**src/rtl/robot_step_scheduler.sv**
```systemverilog
// Step scheduler between a gamepad / wall-follow controller and the maze map.
// Issues at most one avancar/girar/remover pulse per tick and waits for map_ack.
module robot_step_scheduler #(
    parameter int ACK_TIMEOUT = 255
) (
    input  logic       clock,
    input  logic       reset,
    input  logic       tick,
    input  logic       auto_mode,
    input  logic       btn_fwd,
    input  logic       btn_turn,
    input  logic       btn_remove,
    input  logic       head,
    input  logic       left,
    input  logic       under,
    input  logic       barrier,
    input  logic       map_ack,
    output logic       avancar,
    output logic       girar,
    output logic       remover,
    output logic       busy,
    output logic [2:0] state,
    output logic [9:0] step_count,
    output logic       done
);

    localparam int TW = (ACK_TIMEOUT < 2) ? 1 : $clog2(ACK_TIMEOUT + 1);
    localparam logic [TW-1:0] TIMEOUT_LAST = TW'(ACK_TIMEOUT - 1);

    typedef enum logic [2:0] {
        ST_IDLE     = 3'd0,
        ST_DECIDE   = 3'd1,
        ST_ISSUE    = 3'd2,
        ST_WAIT_ACK = 3'd3,
        ST_DONE     = 3'd4
    } state_t;

    typedef enum logic [1:0] {
        CMD_NONE   = 2'd0,
        CMD_FWD    = 2'd1,
        CMD_TURN   = 2'd2,
        CMD_REMOVE = 2'd3
    } cmd_t;

    state_t          state_reg, state_next;
    cmd_t            cmd_reg, cmd_next;
    logic [2:0]      pending_reg, pending_next;     // {remove, turn, fwd}
    logic [2:0]      btn_prev_reg;
    logic            auto_prev_reg;
    logic            turn_fwd_reg, turn_fwd_next;
    logic [1:0]      rt_cnt_reg, rt_cnt_next;
    logic [TW-1:0]   timeout_reg, timeout_next;
    logic [9:0]      step_count_reg, step_count_next;

    logic [2:0]      btn_now;
    logic [2:0]      btn_rise;
    logic            auto_rise;
    logic            auto_fall;
    logic            blocked;

    assign btn_now   = {btn_remove, btn_turn, btn_fwd};
    assign auto_rise = auto_mode & ~auto_prev_reg;
    assign auto_fall = ~auto_mode & auto_prev_reg;

    genvar gi;
    generate
        for (gi = 0; gi < 3; gi++) begin : g_btn_edge
            assign btn_rise[gi] = btn_now[gi] & ~btn_prev_reg[gi];
        end
    endgenerate

    always_ff @(posedge clock or negedge reset) begin
        if (!reset) begin
            state_reg      <= ST_IDLE;
            cmd_reg        <= CMD_NONE;
            pending_reg    <= '0;
            btn_prev_reg   <= '0;
            auto_prev_reg  <= 1'b0;
            turn_fwd_reg   <= 1'b0;
            rt_cnt_reg     <= '0;
            timeout_reg    <= '0;
            step_count_reg <= '0;
        end else begin
            state_reg      <= state_next;
            cmd_reg        <= cmd_next;
            pending_reg    <= pending_next;
            btn_prev_reg   <= btn_now;
            auto_prev_reg  <= auto_mode;
            turn_fwd_reg   <= turn_fwd_next;
            rt_cnt_reg     <= rt_cnt_next;
            timeout_reg    <= timeout_next;
            step_count_reg <= step_count_next;
        end
    end

    always_comb begin
        state_next      = state_reg;
        cmd_next        = cmd_reg;
        pending_next    = pending_reg | btn_rise;
        turn_fwd_next   = turn_fwd_reg;
        rt_cnt_next     = rt_cnt_reg;
        timeout_next    = timeout_reg;
        step_count_next = step_count_reg;
        blocked         = 1'b0;

        case (state_reg)
            ST_IDLE: begin
                if (tick) state_next = ST_DECIDE;
            end
            ST_DECIDE: begin
                if (!auto_mode) begin
                    // A fresh press arriving in the same cycle survives the clear.
                    state_next = ST_ISSUE;
                    if (pending_reg[2]) begin
                        cmd_next        = CMD_REMOVE;
                        pending_next[2] = btn_rise[2];
                    end else if (pending_reg[1]) begin
                        cmd_next        = CMD_TURN;
                        pending_next[1] = btn_rise[1];
                    end else if (pending_reg[0]) begin
                        cmd_next        = CMD_FWD;
                        pending_next[0] = btn_rise[0];
                    end else begin
                        state_next = ST_IDLE;
                    end
                end else if (under) begin
                    state_next = ST_DONE;
                end else begin
                    state_next = ST_ISSUE;
                    if (rt_cnt_reg != 2'd0) begin
                        cmd_next    = CMD_TURN;
                        rt_cnt_next = rt_cnt_reg - 2'd1;
                    end else if (turn_fwd_reg) begin
                        turn_fwd_next = 1'b0;
                        if (!head) cmd_next = CMD_FWD;
                        else       blocked  = 1'b1;
                    end else if (!left) begin
                        cmd_next      = CMD_TURN;
                        turn_fwd_next = 1'b1;
                    end else if (!head) begin
                        cmd_next = CMD_FWD;
                    end else begin
                        blocked = 1'b1;
                    end
                    // Wall ahead: clear a barrier if possible, else start a right turn (3 lefts).
                    if (blocked) begin
                        if (barrier) begin
                            cmd_next = CMD_REMOVE;
                        end else begin
                            cmd_next    = CMD_TURN;
                            rt_cnt_next = 2'd2;
                        end
                    end
                end
            end
            ST_ISSUE: begin
                timeout_next = '0;
                state_next   = ST_WAIT_ACK;
            end
            ST_WAIT_ACK: begin
                if (map_ack) begin
                    state_next = ST_IDLE;
                    if (step_count_reg != 10'd1023) step_count_next = step_count_reg + 10'd1;
                end else if (timeout_reg == TIMEOUT_LAST) begin
                    state_next    = ST_IDLE;
                    turn_fwd_next = 1'b0;
                    rt_cnt_next   = 2'd0;
                end else begin
                    timeout_next = timeout_reg + TW'(1);
                end
            end
            ST_DONE: begin
                if (!auto_mode) state_next = ST_IDLE;
            end
            default: state_next = ST_IDLE;
        endcase

        if (auto_rise) pending_next = '0;
        if (auto_fall) begin
            turn_fwd_next = 1'b0;
            rt_cnt_next   = 2'd0;
        end
    end

    assign avancar    = (state_reg == ST_ISSUE) && (cmd_reg == CMD_FWD);
    assign girar      = (state_reg == ST_ISSUE) && (cmd_reg == CMD_TURN);
    assign remover    = (state_reg == ST_ISSUE) && (cmd_reg == CMD_REMOVE);
    assign busy       = (state_reg == ST_ISSUE) || (state_reg == ST_WAIT_ACK);
    assign done       = (state_reg == ST_DONE);
    assign state      = state_reg;
    assign step_count = step_count_reg;

endmodule

```
**config.mk**
```make
export PLATFORM = ihp-sg13g2
export DESIGN_NAME = robot_step_scheduler
export DESIGN_NICKNAME = d
export VERILOG_FILES = /design/src/rtl/robot_step_scheduler.sv
export SDC_FILE = /design/constraint.sdc
export NUM_CORES = 1
export LEC_CHECK = 0
export ABC_CLOCK_PERIOD_IN_PS = 1400
export BUFFER_PORTS_ARGS = -buffer_cell sg13g2_buf_4
export CAP_MARGIN = 30
export CELL_PAD_IN_SITES_DETAIL_PLACEMENT = 1
export CELL_PAD_IN_SITES_GLOBAL_PLACEMENT = 1
export CORE_UTILIZATION = 45
export DETAILED_ROUTE_END_ITERATION = 10
export GPL_ROUTABILITY_DRIVEN = 0
export PLACE_DENSITY_LB_ADDON = 0.12
export SYNTH_ARGS = -nofsm -noshare
export SYNTH_HDL_FRONTEND = slang
export SYNTH_SLANG_ARGS = --single-unit
```
**constraint.sdc**
```tcl
create_clock -name clock -period 1.4 [get_ports clock]
set_input_delay 0.21 -clock clock [delete_from_list [all_inputs] [get_ports clock]]
set_output_delay 0.21 -clock clock [all_outputs]
set_load 0.05 [all_outputs]
```
======== Word level (Yosys, flattened, before mapping) ========
Index checks and enable logic that the tools add are counted.
word-level totals
  register bits ........................... 33
  word-level logic and storage cells ...... 115
operators by class
  add/sub/neg operators ................... 3
  equal/unequal tests ..................... 20
  multiplexer cells ....................... 57
  bitwise operators ....................... 11
  reduce and logical (&&, ||, !) cells .... 15
operators with widths
  operator               number
  $mux 2                 22
  $mux 3                 9
  $mux 1                 20
  $ne 3x3->1 const B     6
  $mux 8                 2
  $pmux 8 s2             1
  $pmux 3 s5             1
  $reduce_and 3->1       4
  $add 10x1->10 const B  1
  $ne 10x10->1 const B   1
  $ne 2x2->1 const B     5
  $add 8x1->8 const B    1
  $eq 8x8->1 const B     1
  $eq 3x2->1 const B     2
  $reduce_and 6->1       1
  $and 1x1->1            5
  $not 1->1              5
  $reduce_and 5->1       1
  $eq 2x2->1 const B     2
  $pmux 2 s2             1
  $reduce_bool 2->1      2
  $reduce_bool 4->1      1
  $eq 3x1->1 const B     1
  $eq 3x3->1 const B     1
  other kinds (8)        10

======== Logic depth before layout (Yosys ltp) ========
Gate-level depths: netlist of run 1.
  depth after elaboration ................. 12
  depth in mapped cells ................... 6

======== Worst setup path after synthesis of run 1 ========
No wires, ideal clock.
  path kind ............................... reg-to-output
  start ................................... register state_reg[2] (netlist: state[2])
  end ..................................... output avancar
  arrival time ............................ 1.351 ns
  required time ........................... 1.190 ns
  path slack .............................. -0.161 ns
  stages on the path, launching flop included .. 4
  path through ............................ dfrbpq_1 -> nand2b_2 -> buf_1 -> nor4_1
between the ends
  cells in the longest elaborated chain, start to end .. 2
ends and longest elaborated chain
  element                 RTL line  source
  start, declared         45        state_t state_reg, state_next;
  start signal, assigned  84        state_reg <= state_next;
  $eq 3x2->1              185       assign avancar = (state_reg == ST_ISSUE) && (cmd_reg == CMD_FWD);
  $logic_and 1x1->1       185
  end, declared           18        output logic avancar,
Every way passes these cells.

======== Worst setup path in the final report of run 1 ========
  start ................................... register state_reg[2] (netlist: state[2])
  end ..................................... output remover
between the ends
  cells in the longest elaborated chain, start to end .. 2
ends and longest elaborated chain
  element            RTL line  source
  $eq 3x2->1         187       assign remover = (state_reg == ST_ISSUE) && (cmd_reg == CMD_REMOVE);
  $logic_and 1x1->1  187
  end, declared      20        output logic remover,
Every way passes these cells.

==> results of run 1 <==
==> report_power, final <==
group	switching [W]	internal, W
registers	0.000159	0.00154
logic	0.000521	0.000319
clock network	0.000244	0.000250
total	0.000923	0.00211
==> routing by layer <==
metal	GRT usage, %	wire (um)	up-vias
Metal1	-	-	716
Metal2	18.0	3410	602
Metal3	8.83	2400	6
Metal4	0	45	0
Metal5	0	0	-
==> cells in the mapped netlist (4+ instances only) <==
| master | instances | area, sq um |
|---|---|---|
| nor4_1 | 5 | 54.4 |
| dfrbpq_1 | 33 | 1620 |
| nor3_1 | 4 | 36.3 |
| xor2_1 | 4 | 58.1 |
| a21oi_1 | 7 | 63.5 |
| mux2_1 | 7 | 127 |
| nand2b_1 | 6 | 54.4 |
| o21ai_1 | 12 | 109 |
| nand2_1 | 14 | 102 |
| nand3_1 | 8 | 72.6 |
| and2_1 | 4 | 36.3 |
| xnor2_1 | 5 | 72.6 |
| a22oi_1 | 7 | 75.9 |
| nor2_1 | 17 | 123 |
| nand4_1 | 4 | 43.5 |
| inv_1 | 16 | 87.1 |
==> final cells by class <==
| type | instances | share of cell area, % |
|---|---|---|
| clock buffers | 9 | 3.60 |
| clock inverters | 7 | 1.05 |
| inverters | 17 | 2.70 |
| multi-input cells | 120 | 34.8 |
| flip-flops and latches | 33 | 44.6 |
| repair buffers | 37 | 13.3 |
==> placed cells by master (no fill, tap or decap), types with 2 or more instances in the layout <==
master	count
buf_4	38
dfrbpq_1	33
inv_1	23
nor2_1	16
nand2_1	14
o21ai_1	12
nand3_1	8
a21oi_1	7
a22oi_1	7
mux2_1	7
buf_1	7
nand2b_1	6
xnor2_1	5
nor3_1	4
and2_1	4
nand4_1	4
xor2_1	4
nor4_1	4
nor4_2	3
and3_1	3
nor2_2	2
==> worst register-to-register path, stage delays in order (launching register included) <==
cell,delay (ns)
dfrbpq_1,0.23
nand2b_2,0.18
buf_1,0.12
inv_4,0.04
nand2_2,0.07
nor3_2,0.14
nand3_1,0.18
mux2_1,0.17
==> timing repair <==
item | 4_1_cts | 5_1_grt
setup buffers | 0 | 1
setup endpoints to repair | 0 | 3
endpoints found under the hold margin | 0 | 0
resized for setup | 0 | 2
==> logic make-up after synthesis <==
logic type | Yosys count | share of synthesized area (%)
AOI/OAI and AO/OA | 28 | 9.20
xor gates and xnor gates | 9 | 4.36
buffers and inverters | 19 | 4.30
DFF | 33 | 54.0
muxes | 7 | 4.24
and+or+nand+nor | 76 | 23.9
==> final timing paths <==
kind	end	depth (start not counted)	startpoint	slack (ns)
worst max-delay path	remover	5	state[2]$_DFFE_PN0P_	0.11
worst max register to register	step_count[8]$_DFFE_PN0P_	7	state[2]$_DFFE_PN0P_	0.15
min in group asynchronous	step_count[9]$_DFFE_PN0P_	1	reset	0.20
worst min-delay path	btn_prev_reg[0]$_DFF_PN0_	1	btn_fwd	0.08
max in group asynchronous	rt_cnt_reg[1]$_DFFE_PN0P_	2	reset	0.92
worst min register to register	step_count[5]$_DFFE_PN0P_	1	step_count[5]$_DFFE_PN0P_	0.31
==> stage by stage <==
| step | worst slack (ns) | utilization, % | std cells | hold WS [ns] |
|---|---|---|---|---|
| 6_report | 0.109 | 56.3 | 223 | 0.0764 |
| 5_1_grt | 0.0242 | 56.3 | 223 | 0.0429 |
| 4_1_cts | 0.00309 | 56.1 | 222 | 0.0657 |
| 3_5_place_dp | 0.250 | 53.5 | 206 | 0.301 |
| 3_3_place_gp | 0.303 | 53.5 | 206 | 0.283 |
| 2_1_floorplan | -0.0463 | - | 172 | 0.242 |
==> summary.txt, run 1 <==
Status
  – Status: completed

Layout
  – Area Overhead vs Synth: 21.2%
  – Register area: 1620 sq um
  – Layout cell share with drive strength beyond 1: 22.0%
  – Fin nets: 230
  – Max reg flops: 10
  – Ant diodes: 0
  – Footprint of the multi-input gates: 1260 sq um
  – Design Area, Final: 3630 sq um
  – Final-layout fill cell count: 427

Setup path
  – Critical path, cell by cell: nand2b_2 -> nor2_2 -> nand2_1 -> nor2_1 -> buf_4
  – Critical path's largest stage delay: 0.23 ns
  – Delay-heaviest family, CP: simple AND/OR/NAND/NOR gates
  – Worst Path Max Fanout: 8
  – Critical path class: flop to primary output
  – Crit. End Element: primary output
  – Critical Path Slowest Stage Cell: dfrbpq_1
  – CP required: 1.19 ns
  – Buf+Inv Stages, Crit Path: 1
  – WP data arrival: 1.08 ns
  – Startpoint class of the critical path: flop

Yosys
  – Seq/Total Area, Yosys: 54.0%
  – Main synth FF type: dfrbpq_1
  – Yosys warns: 1
  – Syn Inst Count: 172
  – Yosys reg bits: 33
  – Mapped Area: 2990 sq um
  – Yosys cell types: 32
  – Synthesized area per cell: 17.4 sq um
  – Net Count, Synth: 184

Clock tree
  – Worst-skew pair later-pin latency: 0.22 ns
  – Clock Path Buffers: 2
  – Root Buffer: buf_4
  – CTS tree: built
  – CTS sink cnt: 33
  – Num CTS Buffers: 9
  – CTS Hold Bufs: 0
  – CTS clk-pin slew, worst paths: 0.04 ns
  – H-tree depth: 3

Min path
  – Min-delay worst type: input port to flop

Timing
  – Fin Setup TNS: 0 ns
  – Slew Limit Fails: 0
  – Clk_skew: 0.00289 ns
  – Relative slew slack: 87.5%
  – Actual slew at the worst max-slew pin: 0.314 ns
  – Max-fanout violation count: 0
  – Final Hold Viols: 0
  – Crit share post-route: 92.2%
  – Final setup fails: 0
  – Min Tclk post-route: 1.29 ns
  – Unrepaired setup endpoints after global routing: false
  – Highest clock rate: 775 MHz

Power and ir drop
  – PD cells: 836 nW/um^2
  – Pleak: 175 nW
  – Max VDD drop: 6.64 mV
  – Total chip power: 0.00303 W

Floorplanning
  – Die Width: 117 um
  – Tap cells: 0
  – Initial Util: 46.5%
  – Site row count: 21
  – Chip Height: 117 um
  – Core footprint: 6440 sq um
  – Die area: 13,600 sq um
  – Ports: 30

Global route
  – Vias in the first global route: 1,467
  – Tot GR Track Use: 6.39%
  – Largest net degree at the start of global routing: 9
  – First-pass GRT wire length: 9.49 mm
  – Total gr overflow: 0
  – Antenna violations before repair: 0

Drt
  – Routed vias: 1,324
  – WL final: 5.86 mm
  – Antenna Violating Nets Remaining: 0
  – Drt first-iter violations: 52
  – Wire per inst: 26.3 um
  – 1st-pass router iterations: 4
  – Post-route DRC: 0
  – Avg Vias per Cell: 5.94

Placed design
  – Final HPWL DP: 4.51 mm
  – DP Area: 3450 sq um
  – Port Buffer Count: 29

Run
  – Max-cap violations: 0
Power figures use the tool's default switching activity.
==> run 2, diff against run 1 <==
--- a/config.mk
+++ b/config.mk
@@ -13,7 +13,9 @@
 export CORE_UTILIZATION = 45
 export DETAILED_ROUTE_END_ITERATION = 10
 export GPL_ROUTABILITY_DRIVEN = 0
+export MAX_ROUTING_LAYER = Metal4
 export PLACE_DENSITY_LB_ADDON = 0.12
+export REMOVE_ABC_BUFFERS = 1
 export SYNTH_ARGS = -nofsm -noshare
 export SYNTH_HDL_FRONTEND = slang
 export SYNTH_SLANG_ARGS = --single-unit
==> summary.txt, run 2 (synthesis gave the netlist of run 1 again) <==
Placed design
  – Placed cells: 207
  – Port Buffer Count: 29
  – Final HPWL DP: 4.44 mm
  – DP Area: 3440 sq um

Layout
  – Design Area, Final: 3640 sq um
  – Most common cell after layout, fill and taps aside: buf_4
  – Most frequent cells in the layout: buf_4, dfrbpq_1, inv_1, nor2_1, nand2_1
  – Ant diodes: 0
  – Fin nets: 232
  – Area Overhead vs Synth: 21.5%
  – Max reg flops: 10
  – Final core occ: 56.5%
  – Non-Filler Instances: 225
  – Layout cell share with drive strength beyond 1: 21.3%

Power and ir drop
  – Gate power share: 27.9%
  – Cell-internal power: 0.00212 W
  – Total chip power: 0.00304 W
  – Psw: 0.000924 W
  – Sequential Power Share: 55.7%
  – Max VDD drop: 12.1 mV
  – Pleak: 173 nW
  – Sw Ratio: 30.3%
  – Clock power share: 16.4%
  – PD cells: 837 nW/um^2

Timing
  – Relative slew slack: 87.2%
  – Slew Limit Fails: 0
  – Actual slew at the worst max-slew pin: 0.322 ns
  – Max-fanout violation count: 0
  – Min Tclk post-route: 1.31 ns
  – Final Hold Viols: 0
  – Clk_skew: 0.00428 ns
  – Highest clock rate: 761 MHz
  – Crit share post-route: 93.9%
  – Final setup fails: 0

Clock tree
  – Clock Path Buffers: 2
  – CTS Hold Bufs: 0
  – H-tree depth: 3
  – Worst-skew pair later-pin latency: 0.23 ns
  – CTS sink cnt: 33
  – Root Buffer: buf_4
  – CTS tree: built
  – Num CTS Buffers: 9
  – CTS clk-pin slew, worst paths: 0.04 ns

Global route
  – First-pass GRT wire length: 9.04 mm
  – Metal2 usage in global routing: 17.4%
  – Most Crowded Layer GR: Metal2
  – Metal3 usage: 8.37%
  – Vias in the first global route: 1,436
  – Largest net degree at the start of global routing: 9
  – Tot GR Track Use: 8.58%
  – Antenna violations before repair: 0
  – Total gr overflow: 0
  – GRT Metal4 Usage: 0%

Setup path
  – CP dominant cell by count: buf_4
  – Delay-heaviest family, CP: simple AND/OR/NAND/NOR gates
  – Critical path, cell by cell: nand2b_2 -> buf_4 -> nor4_1 -> buf_4
  – Critical path's largest stage delay: 0.24 ns
  – Critical path class: flop to primary output
  – Buf+Inv Stages, Crit Path: 2
  – Crit. End Element: primary output
  – WP data arrival: 1.10 ns
  – CP required: 1.19 ns
  – Critical Path Slowest Stage Cell: dfrbpq_1
  – Startpoint class of the critical path: flop
  – Worst Path Max Fanout: 8
  – R2r setup slk: 0.18 ns

Floorplanning
  – Tap cells: 0
  – Site row count: 21
  – Die area: 13,600 sq um
  – Initial Util: 46.5%
  – Ports: 30
  – Chip Height: 117 um
  – Die Width: 117 um
  – Core footprint: 6440 sq um

Status
  – Status: completed

Drt
  – Routed vias: 1,390
  – WL final: 5.74 mm
  – Wire per inst: 25.5 um
  – Antenna Violating Nets Remaining: 0
  – 1st-pass router iterations: 4
  – Avg Vias per Cell: 6.18
  – Post-route DRC: 0
  – Drt first-iter violations: 63

Min path
  – Min-delay worst type: input port to flop

Run
  – Max-cap violations: 0
-- run 2: changes by cell type in the layout (fill, tap and decap cells not counted), sizes merged --
cell	delta
buf	+2
-- run 2: metal layers --
layer   wire length [um]  vias up
Metal1                 -      719
Metal2              3350      657
Metal3              2330       14
Metal4                56        0
Metal5                 0        -
-- run 2: area by class of cell --
| type | count | area (sq um) |
|---|---|---|
| repair buffers | 39 | 501 |
| flip-flops and latches | 33 | 1620 |
| multi-input cells | 120 | 1250 |
| fillers | 429 | 2800 |
| clock buffers | 9 | 131 |
| inverters | 17 | 98.0 |
| clock inverters | 7 | 38.1 |
-- run 2: power groups by stage --
stage               clock network (W)  logic (W)  registers, W
floorplan                           0   0.000395       0.00181
global placement                    0   0.000805       0.00169
detailed placement                  0   0.000825       0.00171
CTS                          0.000506   0.000830       0.00169
global route                 0.000553   0.000923       0.00172
finish                       0.000498   0.000849       0.00170
-- run 2: what timing repair did --
item                       4_1_cts  5_1_grt
hold endpoints to repair         0        0
setup endpoints to repair        0        3
setup buffers                    0        2
gates resized for setup          0        3
-- run 2: metrics by stage --
stage | setup TNS [ns] | hold WS [ns] | setup WS [ns]
after floorplan | -0.164 | 0.242 | -0.139
after global placement | 0 | 0.281 | 0.310
after detailed placement | 0 | 0.297 | 0.273
after CTS | 0 | 0.0652 | 0.00262
after global routing | -0.000303 | 0.0428 | -0.000303
final | 0 | 0.0735 | 0.0855
-- run 2: worst paths after layout --
path / end / cells past startpoint / start
max: avancar / 4 / state[2]$_DFFE_PN0P_
min: btn_prev_reg[1]$_DFF_PN0_ / 1 / btn_turn
max reg2reg: timeout_reg[7]$_DFFE_PN0P_ / 6 / state[2]$_DFFE_PN0P_
min reg2reg: step_count[2]$_DFFE_PN0P_ / 1 / step_count[2]$_DFFE_PN0P_
max in group asynchronous: state[0]$_DFFE_PN0P_ / 2 / reset
min in group asynchronous: step_count[9]$_DFFE_PN0P_ / 1 / reset
-- run 2: worst reg2reg max path, stage by stage (launching register included) --
cell and delay [ns]:
dfrbpq_1 0.24, nand2b_2 0.20, buf_1 0.12, nor4_2 0.21, nand3_1 0.14, xnor2_1 0.12
nor2_1 0.06
==> run 3, diff against run 2 <==
--- a/config.mk
+++ b/config.mk
@@ -8,9 +8,7 @@
 export ABC_CLOCK_PERIOD_IN_PS = 1400
 export BUFFER_PORTS_ARGS = -buffer_cell sg13g2_buf_4
 export CAP_MARGIN = 30
-export CELL_PAD_IN_SITES_DETAIL_PLACEMENT = 1
-export CELL_PAD_IN_SITES_GLOBAL_PLACEMENT = 1
-export CORE_UTILIZATION = 45
+export CORE_UTILIZATION = 56
 export DETAILED_ROUTE_END_ITERATION = 10
 export GPL_ROUTABILITY_DRIVEN = 0
 export MAX_ROUTING_LAYER = Metal4
@@ -19,3 +17,4 @@
 export SYNTH_ARGS = -nofsm -noshare
 export SYNTH_HDL_FRONTEND = slang
 export SYNTH_SLANG_ARGS = --single-unit
+export TNS_END_PERCENT = 100
==> summary.txt, run 3 (synthesis gave the netlist of run 1 again) <==
Clock tree
  – Root Buffer: buf_4
  – Num CTS Buffers: 9
  – CTS clk-pin slew, worst paths: 0.04 ns
  – H-tree depth: 3
  – CTS sink cnt: 33
  – CTS tree: built
  – Worst-skew pair later-pin latency: 0.22 ns
  – Clock Path Buffers: 2

Setup path
  – Critical path class: flop to primary output
  – Crit. End Element: primary output
  – Endpoint of the worst register-to-register path: step_count[8]$_DFFE_PN0P_
  – Startpoint class of the critical path: flop
  – WP data arrival: 1.07 ns
  – Worst Path Max Fanout: 8
  – Critical path startpoint: state[2]$_DFFE_PN0P_
  – CP required: 1.19 ns
  – R2R depth: 7
  – R2r setup slk: 0.19 ns
  – Worst reg2reg path startpoint: state[2]$_DFFE_PN0P_

Layout
  – Area Overhead vs Synth: 21.7%
  – Most common cell after layout, fill and taps aside: buf_4
  – Final-layout fill cell count: 211
  – Fin nets: 234
  – Max reg flops: 10
  – Ant diodes: 0
  – Most frequent cells in the layout: buf_4, dfrbpq_1, inv_1, nor2_1, nand2_1
  – Layout cell share with drive strength beyond 1: 20.7%

Power and ir drop
  – Max VDD drop: 19.0 mV
  – Pleak: 106 nW
  – PD cells: 823 nW/um^2

Floorplanning
  – Initial Util: 60.7%
  – Die area: 11,700 sq um
  – Tap cells: 0
  – Ports: 30
  – Core footprint: 4930 sq um
  – Die Width: 108 um
  – Site row count: 18
  – Chip Height: 108 um

Timing
  – Worst hold margin: 0.0827 ns
  – Slew Limit Fails: 0
  – Clk_skew: 0.00385 ns
  – Unrepaired setup endpoints after global routing: false
  – Final setup fails: 0
  – Fin Setup TNS: 0 ns
  – Max-fanout violation count: 0
  – Crit share post-route: 91.2%
  – Final Hold Viols: 0
  – Actual slew at the worst max-slew pin: 0.270 ns
  – Relative slew slack: 89.2%
  – Min Tclk post-route: 1.28 ns
  – Setup ws final: 0.124 ns
  – Highest clock rate: 784 MHz

Global route
  – Vias in the first global route: 1,309
  – Total gr overflow: 0
  – Largest net degree at the start of global routing: 9
  – Antenna violations before repair: 0
  – Tot GR Track Use: 8.99%
  – First-pass GRT wire length: 8.27 mm

Min path
  – Hold path depth: 1
  – Min-delay worst type: input port to flop
  – Hold path startpoint: btn_remove
  – WHS Endpoint: btn_prev_reg[2]$_DFF_PN0_

Run
  – Max-cap violations: 0

Drt
  – Routed vias: 1,372
  – Total length of routed Metal4 wires: 150 um
  – WL Metal3: 2.04 mm
  – Antenna Violating Nets Remaining: 0
  – Drt first-iter violations: 86
  – Wire per inst: 22.2 um
  – Avg Vias per Cell: 6.04
  – Top Metal Used: Metal4
  – WL final: 5.05 mm
  – DRT Metal2 WL: 2.86 mm
  – Post-route DRC: 0
  – 1st-pass router iterations: 4

Status
  – Status: completed

Placed design
  – Port Buffer Count: 29
  – Final HPWL DP: 4.10 mm
  – Pre-CTS setup slack: 0.265 ns
run 3: cell types whose count changed in the layout (fill, tap and decap cells not counted), sizes merged:
cell	previous run	this run
buf	48	50
run 3: area by class of cell:
cell class                 count  area (sq um)  area share [%]
clock buffer                   9           131            3.59
clock inverter                 7          38.1            1.05
inverter                      17          98.0            2.69
multi-input combinational    120          1250            34.4
sequential                    33          1620            44.4
timing repair buffer          41           508            13.9
run 3: worst max-delay path by stage:
stage	endpoint
after floorplan	avancar
after global placement	remover
after detailed placement	girar
after CTS	girar
after global routing	girar
final	girar
run 3: report_power, final:
| group | internal [W] | switching (W) |
|---|---|---|
| registers | 0.00154 | 0.000157 |
| clock network | 0.000250 | 0.000225 |
| logic | 0.000330 | 0.000497 |
| total | 0.00212 | 0.000879 |
run 3: layer usage:
layer	GRT usage, %	vias to the layer above
Metal5	-	-
Metal4	0	0
Metal3	9.04	36
Metal2	17.9	613
Metal1	-	723
run 3: worst max-delay path, cell delays in order (launching register included):
cell and delay (ns):
dfrbpq_1 0.23, nand2b_2 0.19, nor2_2 0.12, nand2_1 0.09
nor2_1 0.08, buf_4 0.14
run 3: per-stage QoR:
| stage | std cells | instance area [sq um] | utilization (%) | power (W) |
|---|---|---|---|---|
| 2_1_floorplan | 170 | 2960 | - | 0.00220 |
| 3_3_place_gp | 207 | 3440 | 69.8 | 0.00247 |
| 3_5_place_dp | 207 | 3440 | 69.8 | 0.00251 |
| 4_1_cts | 223 | 3610 | 73.2 | 0.00300 |
| 5_1_grt | 227 | 3640 | 73.9 | 0.00316 |
| 6_report | 227 | 3640 | 73.9 | 0.00300 |
run 3: what timing repair did:
action / CTS / global route
hold buffers: 0 / 0
setup endpoints to repair: 0 / 2
resized for setup: 0 / 1
setup buffers: 0 / 4
